`src/rtl/led_pattern_ctrl_pkg.sv`:
```
// led_ctrl_pkg: mode encodings, initial LED patterns and SCAN turn points shared by the LED controller
package led_ctrl_pkg;
  typedef enum logic [1:0] {MODE_SCAN = 2'd0, MODE_FILL = 2'd1, MODE_BLINK = 2'd2} mode_e;
  localparam logic [7:0] INIT_SCAN = 8'h01;
  localparam logic [7:0] INIT_FILL = 8'h00;
  localparam logic [7:0] INIT_BLINK = 8'h55;
  localparam logic [7:0] SCAN_TURN_L = 8'h40;
  localparam logic [7:0] SCAN_TURN_R = 8'h02;
  function automatic logic [7:0] init_pat(mode_e m);
    return m == MODE_FILL ? INIT_FILL : m == MODE_BLINK ? INIT_BLINK : INIT_SCAN;
  endfunction
  function automatic mode_e next_mode(mode_e m);
    return m == MODE_BLINK ? MODE_SCAN : mode_e'(m + 2'd1);
  endfunction
endpackage

```
`src/rtl/led_pattern_ctrl_if.sv`:
```
// led_pattern_ctrl_if: button inputs and LED/status outputs of the LED controller
// Ports: master drives btn_mode/btn_speed/btn_pause, slave drives led/mode/speed/running/step
interface led_pattern_ctrl_if;
  logic btn_mode, btn_speed, btn_pause;
  logic [7:0] led;
  logic [1:0] mode, speed;
  logic running, step;
  modport master (output btn_mode, btn_speed, btn_pause, input led, mode, speed, running, step);
  modport slave (input btn_mode, btn_speed, btn_pause, output led, mode, speed, running, step);
endinterface

```
`src/rtl/led_pattern_ctrl_deb.sv`:
```
// btn_debounce: 2-flop synchroniser plus stability counter; one-cycle press on each accepted 0->1
// Ports: clk, rst (sync, active-high), raw in, level (accepted level) out, press (pulse) out
module btn_debounce #(
  parameter int DEB_CNT = 160000
) (
  input  logic clk,
  input  logic rst,
  input  logic raw,
  output logic level,
  output logic press
);
  localparam int W = $clog2(DEB_CNT);
  logic [1:0] sync_q, sync_d;
  logic [W-1:0] cnt_q, cnt_d;
  logic level_q, level_d, press_q, press_d, hit;
  always_ff @(posedge clk)
    if (rst) begin
      sync_q <= '0;
      cnt_q <= '0;
      level_q <= 1'b0;
      press_q <= 1'b0;
    end else begin
      sync_q <= sync_d;
      cnt_q <= cnt_d;
      level_q <= level_d;
      press_q <= press_d;
    end
  always_comb begin
    sync_d = {sync_q[0], raw};
    hit = sync_q[1] != level_q && cnt_q == W'(DEB_CNT - 1);
    cnt_d = (sync_q[1] == level_q || hit) ? '0 : cnt_q + W'(1);
    level_d = hit ? sync_q[1] : level_q;
    press_d = hit && sync_q[1];
    level = level_q;
    press = press_q;
  end
endmodule

```
`src/rtl/led_pattern_ctrl.sv`:
```
// led_pattern_ctrl: 8-LED pattern sequencer (SCAN/FILL/BLINK) with step prescaler and debounced mode/speed/pause buttons
// Ports: clk, rst (sync, active-high); bus.slave: btn_mode/btn_speed/btn_pause in, led/mode/speed/running/step out
module led_pattern_ctrl
  import led_ctrl_pkg::*;
#(
  parameter int TICK_DIV = 16000000,
  parameter int DEB_CNT = 160000
) (
  input logic clk,
  input logic rst,
  led_pattern_ctrl_if.slave bus
);
  localparam int CW = $clog2(TICK_DIV);
  logic [2:0] raw, press, unused_lvl;
  mode_e mode_q, mode_d;
  logic [1:0] speed_q, speed_d;
  logic [7:0] led_q, led_d, nxt_led;
  logic [CW-1:0] cnt_q, cnt_d, last;
  logic running_q, running_d, dir_q, dir_d, step_q, step_d, tc, reload;
  assign raw = {bus.btn_pause, bus.btn_speed, bus.btn_mode};
  for (genvar i = 0; i < 3; i++) begin : g_deb
    btn_debounce #(.DEB_CNT(DEB_CNT)) u_deb (
      .clk(clk), .rst(rst), .raw(raw[i]), .level(unused_lvl[i]), .press(press[i])
    );
  end
  always_ff @(posedge clk)
    if (rst) begin
      mode_q <= MODE_SCAN;
      speed_q <= '0;
      led_q <= INIT_SCAN;
      cnt_q <= '0;
      running_q <= 1'b1;
      dir_q <= 1'b1;
      step_q <= 1'b0;
    end else begin
      mode_q <= mode_d;
      speed_q <= speed_d;
      led_q <= led_d;
      cnt_q <= cnt_d;
      running_q <= running_d;
      dir_q <= dir_d;
      step_q <= step_d;
    end
  // A mode or speed press restarts the period, swallowing a coincident terminal count.
  always_comb begin
    last = CW'((TICK_DIV >> speed_q) - 1);
    tc = running_q && cnt_q == last;
    reload = press[0] || press[1];
    step_d = tc && !reload;
    cnt_d = (reload || tc) ? '0 : cnt_q + CW'(running_q);
    mode_d = press[0] ? next_mode(mode_q) : mode_q;
    speed_d = speed_q + {1'b0, press[1]};
    running_d = running_q ^ press[2];
    nxt_led = mode_q == MODE_SCAN ? (dir_q ? {led_q[6:0], led_q[7]} : {led_q[0], led_q[7:1]})
            : mode_q == MODE_FILL ? (led_q == 8'hFF ? 8'h00 : {led_q[6:0], 1'b1})
            : ~led_q;
    led_d = press[0] ? init_pat(mode_d) : step_d ? nxt_led : led_q;
    // Turn one step before the end so each end LED stays lit for exactly one step.
    dir_d = press[0] ? 1'b1
          : step_d && mode_q == MODE_SCAN ? (dir_q ? led_q != SCAN_TURN_L : led_q == SCAN_TURN_R)
          : dir_q;
  end
  always_comb begin
    bus.led = led_q;
    bus.mode = mode_q;
    bus.speed = speed_q;
    bus.running = running_q;
    bus.step = step_q;
  end
endmodule
```
`src/flat_wrapper.sv`:
```
// flat-port wrapper written by rule: the top's interface ports become plain ports
module led_pattern_ctrl_flat import led_ctrl_pkg::*;
#(
  parameter int TICK_DIV = 16000000,
  parameter int DEB_CNT = 160000
)
  (clk, rst, bus_btn_mode, bus_btn_speed, bus_btn_pause, bus_led, bus_mode, bus_speed, bus_running, bus_step);
  led_pattern_ctrl_if bus_i ();
  input logic clk;
  input logic rst;
  input wire logic [$bits(bus_i.btn_mode)-1:0] bus_btn_mode;
  input wire logic [$bits(bus_i.btn_speed)-1:0] bus_btn_speed;
  input wire logic [$bits(bus_i.btn_pause)-1:0] bus_btn_pause;
  output wire logic [$bits(bus_i.led)-1:0] bus_led;
  output wire logic [$bits(bus_i.mode)-1:0] bus_mode;
  output wire logic [$bits(bus_i.speed)-1:0] bus_speed;
  output wire logic [$bits(bus_i.running)-1:0] bus_running;
  output wire logic [$bits(bus_i.step)-1:0] bus_step;
  assign bus_i.btn_mode = bus_btn_mode;
  assign bus_i.btn_speed = bus_btn_speed;
  assign bus_i.btn_pause = bus_btn_pause;
  assign bus_led = bus_i.led;
  assign bus_mode = bus_i.mode;
  assign bus_speed = bus_i.speed;
  assign bus_running = bus_i.running;
  assign bus_step = bus_i.step;
  led_pattern_ctrl #(.TICK_DIV(TICK_DIV), .DEB_CNT(DEB_CNT)) u_core (.clk(clk), .rst(rst), .bus(bus_i));
endmodule
```
`config.mk`:
```
export PLATFORM = asap7
export DESIGN_NAME = led_pattern_ctrl_flat
export DESIGN_NICKNAME = d
export VERILOG_FILES = /design/src/rtl/led_pattern_ctrl_pkg.sv /design/src/rtl/led_pattern_ctrl_if.sv /design/src/rtl/led_pattern_ctrl_deb.sv /design/src/rtl/led_pattern_ctrl.sv /design/src/flat_wrapper.sv
export SDC_FILE = /design/constraint.sdc
export NUM_CORES = 1
export LEC_CHECK = 0
export ABC_AREA = 1
export BUFFER_PORTS_ARGS = -buffer_cell BUFx2_ASAP7_75t_R
export CAP_MARGIN = 5
export CORE_UTILIZATION = 45
export CORNER = BC
export DETAILED_ROUTE_END_ITERATION = 8
export PLACE_DENSITY_LB_ADDON = 0.15
export SLEW_MARGIN = 10
export SYNTH_ARGS = -nofsm -noshare
export SYNTH_HDL_FRONTEND = slang
export SYNTH_SLANG_ARGS = --single-unit
```
`constraint.sdc`:
```
# times in ps, capacitances in fF
create_clock -name clk -period 605 [get_ports clk]
set_input_delay 30.25 -clock clk [delete_from_list [all_inputs] [get_ports clk]]
set_output_delay 30.25 -clock clk [all_outputs]
set_load 1 [all_outputs]
```
==> metrics, run 1 <==
sequential-to-total area share from yosys stat 34.8%; share of cells above drive strength 1 19.8%; Detail Placement HPWL 1020 um; Min-Delay Path Depth 2; Max Cap Viol 0; CTS HTree Levels 3; slowest stage cell, crit path DFFHQNx1; largest net degree at the start of global routing 20; status finished clean; ranking of synthesized cells by area DFFHQNx1, NAND2x1, NOR2x1, AOI21x1, INVx1; # nets final 724; Setup TNS 0 ps; Synth Flop Type DFFHQNx1; Crit. End Element flop; Final Cycle Share 51.5%; Reg2Reg Depth 11; library cells used by synthesis 42; largest fanout on the critical path 19; Synth top area share 34.8%; asr flop ratio synth 0%; Buf/Inv on CP 2; drt pass-1 iters 4; Post-Syn Area 88.1 um^2; startpoint class of the critical path flop; FF+latch count, synth 105; io pins 19; Avg WL per Cell 1.63 um; Tmin final 312 ps; Crit path depth 11; Clock Latency Late Sink 51 ps; Die H 16.0 um; Die Area 256 um^2; All-Layer GR Usage 6.49%; Starting DRT DRC Count 76; worst path cell trace INVx4 > NAND2x1 > NAND2x1 > NAND2x1 > NOR3x1 > NAND2x2 > NOR2x2 > NOR2x2 > INVx3 > NOR2x1 > AND2x2; Synth Instances 699; hold_sp rst; final worst slack 293 ps; Worst Path Class, Setup flop to flop; DIE WIDTH 16.0 um; P per Cell Area 4570 mW/mm^2; Area growth, synth to finish 5.48%; ANT nets after route 0; Mapped Nets 704; VDD IR max 1770 uV; Worst-Margin Slew 144 ps; GRT overflow 0; CTS tree done; via count 5365; Slew Viols, Final 0; slowest stage delay, CP 92 ps; cell mode on critical path NAND2x1; hold path endpoint u_core.bus.led[3]; residual DRC count 0; Syn Area/Cell 0.126 um^2; DP Worst Slack 297 ps; ant diodes 0; Arr. time, crit path 357 ps; Routed Wire Length 1350 um; Post-Layout Inst Area 92.9 um^2; Tot Pwr 425 uW; Fmax 3210 MHz; DP Area 90.8 um^2; Via-to-Cell Ratio 6.50; Sink Count 105; r2r startpoint u_core.bus.speed[1]; Setup-failing EPs final 0; CP required 651 ps; relative slew slack 55.0%; leakage power figure 0.0571 uW; Largest delay share family, worst path simple AND/OR/NAND/NOR gates; # rows 51; final hold violation count 0; final clock skew 3.68 ps; R2R Setup Slk 293 ps; R2R Path End u_core.cnt_q[19]; CTS root buf BUFx4; Post-CTS Setup Bufs 0; Synthesis Warnings 1; CTS buffer count 9; RSZ-0062 raised after global routing false; vias in the first global route 5252; Port Buffers 18; Yosys top cell by area DFFHQNx1; placer congestion estimate 0.582; first-pass GRT wire length 2290 um; Worst-path clk slew 23 ps; Clock Path Buffers 2; core area 192 um^2; Hold Crit Class input pin to flop; Starting Density 45.9%
## flip-flops by register name, summed over array words and instances, names as in the netlist
register                   count
u_core.cnt_q                  24
u_core.g_deb.u_deb.sync_q      6
u_core.bus.running             1
u_core.g_deb.u_deb.level       3
u_core.bus.led                 8
u_core.bus.mode                2
u_core.dir_q                   1
u_core.g_deb.u_deb.press       3
u_core.g_deb.u_deb.cnt_q      54
u_core.bus.step                1
u_core.bus.speed               2
## repair_timing
item,in CTS,in global routing
hold buffers,6,0
gates resized for setup,0,0
hold endpoints to repair,3,0
## kinds of logic after synthesis
kind of cell	after synthesis	share of synthesized area, %
flip-flops	105	34.8
XOR/XNOR	32	5.84
AO/OA/AOI/OAI	113	14.5
buffers and inverters	117	6.97
AND/OR/NAND/NOR	332	37.9
## worst max path at each step
| stage | from | slack, ps | endpoint |
|---|---|---|---|
| final | u_core.bus.speed[1] | 293 | u_core.cnt_q[19] |
| after CTS | u_core.bus.speed[1] | 298 | u_core.cnt_q[19] |
| after global placement | u_core.bus.speed[1] | 302 | u_core.cnt_q[19] |
| after detailed placement | u_core.bus.speed[1] | 297 | u_core.cnt_q[19] |
| after global routing | u_core.bus.speed[1] | 283 | u_core.cnt_q[19] |
| after floorplan | u_core.bus.speed[0] | 373 | u_core.cnt_q[14] |
## worst reg2reg max path: stages (launching register included)
cell	delay [ps]
DFFHQNx1	92
INVx4	30
NAND2x1	24
NAND2x1	16
NAND2x1	14
NOR3x1	14
NAND2x2	15
NOR2x2	14
NOR2x2	35
INVx3	29
NOR2x1	10
AND2x2	15
## power by group
part | switching (uW) | internal (uW)
Sequential | 1.23 | 261
Clock | 95.0 | 55.4
Combinational | 7.64 | 4.51
Total | 104 | 321
## stage by stage
stage / hold WS, ps / cells / utilization (%)
2_1_floorplan: 32.4 / 699 / -
3_3_place_gp: 32.9 / 804 / 47.3
3_5_place_dp: 33.3 / 804 / 47.3
4_1_cts: 7.02 / 825 / 48.4
5_1_grt: 7.27 / 825 / 48.4
6_report: 8.09 / 825 / 48.4
## Yosys cell counts (8+ instances only)
cell type,n
AND3x1,33
AND3x4,9
NAND3x1,19
XOR2x2,26
DFFHQNx1,105
NOR3x1,11
BUFx2,8
AOI21x1,37
NOR2x1,87
OAI21x1,31
AND4x1,11
INVx1,98
AO21x1,25
NAND2x1,99
AND2x2,32
## area by class of cell
class	count	area [um^2]
clock buffer	11	1.22
clock inverter	4	0.452
fill	991	98.9
inverter	102	4.56
multi-input combinational	477	51.3
sequential	105	30.6
tap	102	2.97
timing repair buffer	24	1.75
## placed cells by master (no fill, tap or decap), types with 2 or more instances in the layout
| master | count |
|---|---|
| AOI211x1 | 5 |
| DFFHQNx1 | 105 |
| OR3x1 | 2 |
| OAI21x1 | 31 |
| XNOR2x2 | 5 |
| AOI21x1 | 37 |
| AND2x2 | 32 |
| NAND2x1 | 99 |
| OA211x2 | 3 |
| BUFx4 | 9 |
| NOR3x1 | 11 |
| XOR2x2 | 26 |
| OR5x1 | 2 |
| AND3x1 | 33 |
| AND4x1 | 11 |
| AND5x1 | 5 |
| AO22x1 | 2 |
| INVx1 | 98 |
| BUFx2 | 25 |
| OR4x1 | 4 |
| INVx6 | 3 |
| NAND3x1 | 19 |
| AND3x4 | 9 |
| NOR2x2 | 4 |
| AO21x1 | 25 |
| NAND2x2 | 2 |
| OAI22x1 | 3 |
| INVx2 | 2 |
| OR2x2 | 7 |
| NOR2x1 | 87 |
| OA21x2 | 6 |
## per-layer routing
metal | track usage, % | vias up | wire, um
M4 | 1.88 | 17 | 52
M7 | 0 | - | 0
M3 | 14.3 | 133 | 702
M1 | - | 2277 | -
M6 | 0 | 0 | 0
M2 | 14.0 | 2938 | 572
M5 | 1.11 | 0 | 18
(Power assumes the default switching activity.)
==> run 2: changes to the inputs <==
--- a/config.mk
+++ b/config.mk
@@ -5,7 +5,7 @@
 export SDC_FILE = /design/constraint.sdc
 export NUM_CORES = 1
 export LEC_CHECK = 0
-export ABC_AREA = 1
+export ABC_AREA = 0
 export BUFFER_PORTS_ARGS = -buffer_cell BUFx2_ASAP7_75t_R
 export CAP_MARGIN = 5
 export CORE_UTILIZATION = 45
==> constraint.sdc (replaced) <==
# times in ps, capacitances in fF
create_clock -name clk -period 325 [get_ports clk]
set_input_delay 16.25 -clock clk [delete_from_list [all_inputs] [get_ports clk]]
set_output_delay 16.25 -clock clk [all_outputs]
set_load 1 [all_outputs]
==> run 2 against run 1 <==
Compared with the run above: via count is 18% lower; combinational power increased by 60%; non-clock buffer count is 13 higher; sequential power increased by 86%; critical path type unchanged; largest cell class unchanged.
==> metrics, run 2 <==
library cells used by synthesis 29; status finished clean; Synth Flop Type DFFHQNx1; Arr. time, crit path 329 ps; Reg2Reg Depth 7; most common cell after layout, fill and taps aside DFFHQNx1; final hold violation count 0; Sink Count 105; Die H 14.4 um; CTS root buf BUFx4; Synth top area share 44.3%; Post-Layout Inst Area 75.2 um^2; # rows 45; ant diodes 0; final clock skew 3.76 ps; Tmin final 286 ps; io pins 19; leakage power figure 0.0470 uW; drt pass-1 iters 4; Avg WL per Cell 1.67 um; core area 150 um^2; Syn Area/Cell 0.133 um^2; FF+latch count, synth 105; DIE WIDTH 14.4 um; ranking of synthesized cells by area DFFHQNx1, AND3x1, NAND2x1, OR3x1, OR4x1; most frequent cells in the layout DFFHQNx1, AND3x1, NAND2x1; Starting Density 46.2%; sequential-to-total area share from yosys stat 44.3%; Post-Syn Area 69.1 um^2; P per Cell Area 10900 mW/mm^2; Worst-path clk slew 22 ps; CTS HTree Levels 3; Via-to-Cell Ratio 6.81; Worst Path Class, Setup flop to flop; Setup-failing EPs final 0; Area growth, synth to finish 8.82%; # nets final 555; via count 4394; Detail Placement HPWL 760 um; Clock Path Buffers 2; Starting DRT DRC Count 95; vias in the first global route 4099; most frequent cell after synthesis DFFHQNx1; ANT nets after route 0; Slew Viols, Final 0; max FFs per register 54; r2r startpoint u_core.cnt_q[7]; GRT overflow 0; crit path capture u_core.cnt_q[23]; RSZ-0062 raised after global routing false; first-pass GRT wire length 1810 um; asr flop ratio synth 0%; Synth Instances 521; CP required 368 ps; Yosys top cell by area DFFHQNx1; CTS buffer count 9; Clock Latency Late Sink 50 ps; Routed Wire Length 1080 um; largest net degree at the start of global routing 24; crit path launch u_core.cnt_q[7]; R2R Setup Slk 39 ps; startpoint class of the critical path flop; Biggest register u_core.g_deb.u_deb.cnt_q; final hold slack 10.8 ps; residual DRC count 0; filler instances 784; largest fanout on the critical path 6; Port Buffers 18; Max Cap Viol 0; Worst-Margin Slew 95.2 ps; relative slew slack 70.3%; placer congestion estimate 0.552; Hold Crit Class input pin to flop; Die Area 207 um^2; VDD IR max 3210 uV; R2R Path End u_core.cnt_q[23]; post-layout util 50.2%; Final Cycle Share 88.0%; Crit. End Element flop; Mapped Nets 526; All-Layer GR Usage 6.49%; share of cells above drive strength 1 24.0%; Post-CTS Setup Bufs 0; Fmax 3500 MHz; CTS tree done; DP Area 72.2 um^2; Synthesis Warnings 1; top cells by count, synth DFFHQNx1, AND3x1, NAND2x1; Setup TNS 0 ps
## run 2: critical path, cell delays in order (launching register included)
cell and delay [ps]:
DFFHQNx1 54, OR4x1 34, OR4x1 37, OR5x1 47, OR4x1 39, OR3x1 27
XOR2x2 26, AND2x4 13
## run 2: cells by family after synthesis
| logic type | after synthesis | share of synthesized area (%) |
|---|---|---|
| DFF | 105 | 44.3 |
| AOI/OAI and AO/OA | 61 | 10.5 |
| xor gates and xnor gates | 18 | 4.18 |
| and+or+nand+nor | 277 | 36.4 |
| buffers and inverters | 60 | 4.62 |
## run 2: power by group
part	internal, uW	switching (uW)
Clock	151	163
Sequential	486	2.76
Combinational	9.26	10.2
## run 2: what timing repair did
item,CTS,global route
setup endpoints to repair,0,0
hold buffers,12,0
hold endpoints to repair,16,0
gates resized for setup,0,0
## run 2: worst min path at each step
stage	from	end	slack, ps	cells past startpoint
after floorplan	bus_btn_mode	u_core.g_deb[0].u_deb.sync_q[0]	18	1
after global routing	bus_btn_speed	u_core.g_deb[1].u_deb.sync_q[0]	7	5
after CTS	bus_btn_mode	u_core.g_deb[0].u_deb.sync_q[0]	9	5
after detailed placement	bus_btn_mode	u_core.g_deb[0].u_deb.sync_q[0]	30	2
after global placement	bus_btn_speed	u_core.g_deb[1].u_deb.sync_q[0]	30	2
final	bus_btn_speed	u_core.g_deb[1].u_deb.sync_q[0]	11	5
## run 2: routing by layer
layer  global-route usage [%]  up-vias  wire, um
M7                          0        -         0
M6                          0        0         0
M5                       2.33        0        24
M4                       1.80       24        55
M3                       12.0      135       512
M2                       15.6     2377       482
M1                          -     1858         -
## run 2: per-stage QoR
step           worst slack (ps)  power, uW  cells
5_1_grt                    31.3        841    645
3_5_place_dp               37.2        525    617
6_report                   39.1        822    645
4_1_cts                    39.1        827    645
2_1_floorplan              33.9        523    521
3_3_place_gp               40.5        525    617
## run 2: cell type report
class / count / area, um^2 / area share, %
multi-input cells: 356 / 35.3 / 46.9
inverters: 41 / 1.79 / 2.39
repair buffers: 37 / 2.80 / 3.72
clock inverters: 2 / 0.175 / 0.233
flip-flops and latches: 105 / 30.6 / 40.7
clock buffers: 14 / 1.90 / 2.52
well taps: 90 / 2.62 / 3.49
==> run 3: changes to the inputs <==
--- a/config.mk
+++ b/config.mk
@@ -11,7 +11,7 @@
 export CORE_UTILIZATION = 45
 export CORNER = BC
 export DETAILED_ROUTE_END_ITERATION = 8
-export PLACE_DENSITY_LB_ADDON = 0.15
+export MAX_ROUTING_LAYER = M5
 export SLEW_MARGIN = 10
 export SYNTH_ARGS = -nofsm -noshare
 export SYNTH_HDL_FRONTEND = slang
==> run 3 against run 2 <==
Compared with the run above: core utilization barely moved; fmax increased by 0.48%; global-route usage grew 1.8 points; worst hold slack worse by 6.2 ps.
==> metrics, run 3 (synthesis gave the netlist of run 2 again) <==
placer congestion estimate 0.572; Detail Placement HPWL 747 um; Arr. time, crit path 328 ps; Setup-failing EPs final 0; RSZ-0062 raised after global routing false; combinational share of power 2.3%; # nets final 555; Max Cap Viol 0; Via-to-Cell Ratio 6.86; relative slew slack 70.3%; Final Cycle Share 87.6%; CTS tree done; Hold Crit Class input pin to flop; slowest stage cell, crit path DFFHQNx1; core area 150 um^2; largest net degree at the start of global routing 24; Area growth, synth to finish 8.93%; cts repair resizes 0; P_int 646 uW; # rows 45; Clock Path Buffers 2; GRT overflow 0; Worst Path Class, Setup flop to flop; NetSw 184 uW; final hold slack 4.59 ps; Largest delay share family, worst path simple AND/OR/NAND/NOR gates; final hold violation count 0; Buf/Inv on CP 0; Worst-path clk slew 23 ps; All-Layer GR Usage 8.31%; Starting Density 46.2%; Fmax 3510 MHz; CTS root buf BUFx4; VDD IR max 4260 uV; Avg WL per Cell 1.65 um; final clock skew 3.83 ps; status finished clean; Die Area 207 um^2; io pins 19; Port Buffers 18; slowest stage delay, CP 55 ps; Tmin final 285 ps; largest fanout on the critical path 6; max FFs per register 54; Post-Layout Inst Area 75.2 um^2; share of cells above drive strength 1 24.0%; via count 4422; Starting DRT DRC Count 74; GRT M4 Usage 1.59%; ANT nets after route 0; residual DRC count 0; Crit. End Element flop; Sink Count 105; busiest grt layer M2; worst path cell trace OR4x1 > OR4x1 > OR5x1 > OR4x1 > OR3x1 > XOR2x2 > AND2x4; most frequent cells in the layout DFFHQNx1, AND3x1, NAND2x1; DIE WIDTH 14.4 um; CP required 368 ps; most common cell after layout, fill and taps aside DFFHQNx1; Die H 14.4 um; sw frac 22.2%; CTS HTree Levels 3; first-pass GRT wire length 1780 um; ant diodes 0; startpoint class of the critical path flop; power share of the sequential group 58.8%; leakage power figure 0.0471 uW; vias in the first global route 4089; Routed Wire Length 1060 um; cell mode on critical path OR4x1; M2 usage 15.8%; Clk pwr share 38.8%; drt pass-1 iters 4; Biggest register u_core.g_deb.u_deb.cnt_q; Setup TNS 0 ps; GRT M3 Usage 11.6%; CTS buffer count 9; P per Cell Area 11000 mW/mm^2; Clock Latency Late Sink 51 ps; Slew Viols, Final 0; Worst-Margin Slew 94.9 ps; DP Area 72.2 um^2
==> run 3: changes by cell type in the layout (fill, tap and decap cells not counted), sizes merged <==
cell and change:
INV +1, BUF -1
==> run 3: per-stage QoR <==
step	power (uW)	std cells	setup WS (ps)	utilization (%)
after floorplan	523	521	33.9	-
after global placement	525	617	41.1	48.3
after detailed placement	525	617	39.2	48.3
after CTS	835	645	40.4	50.3
after global routing	850	645	33.5	50.3
final	830	645	40.5	50.3
==> run 3: repair_timing <==
item | in CTS | in global routing
hold buffers | 12 | 0
endpoints found under the setup margin | 0 | 0
setup buffers | 0 | 0
hold endpoints to repair | 16 | 0
==> run 3: cell type report <==
cell class / count / area, um^2
clock inverters: 3 / 0.321
flip-flops and latches: 105 / 30.6
well taps: 90 / 2.62
inverters: 41 / 1.79
repair buffers: 37 / 2.80
multi-input cells: 356 / 35.3
clock buffers: 13 / 1.82
fillers: 746 / 74.4
==> run 3: worst paths after layout <==
| kind | depth (start not counted) | endpoint | slack [ps] | startpoint |
|---|---|---|---|---|
| min | 4 | u_core.bus.mode[0] | 5 | rst |
| max reg2reg | 7 | u_core.cnt_q[23] | 40 | u_core.cnt_q[7] |
| min reg2reg | 1 | u_core.g_deb[1].u_deb.sync_q[1] | 34 | u_core.g_deb[1].u_deb.sync_q[0] |
| max | 7 | u_core.cnt_q[23] | 40 | u_core.cnt_q[7] |
==> run 3: worst reg2reg max path: cells and delay by family, from the launching register on <==
family        cells  stage delay [ps]
simple gates      6              196
flops             1               55
xor+xnor          1               26
==> run 3: power groups by stage <==
stage                     combinational, uW  sequential, uW  clock [uW]
after floorplan                        14.3             508           0
after global placement                 16.4             508           0
after detailed placement               16.5             508           0
after CTS                              19.8             488         327
after global routing                   20.7             489         340
final                                  19.5             488         322
==> run 3: per-layer routing <==
layer  part of all wire [%]  wire length, um
M2                       47              497
M3                       46              486
M4                      5.1               54
M5                      2.2               23
M6                        0                0
M7                        0                0
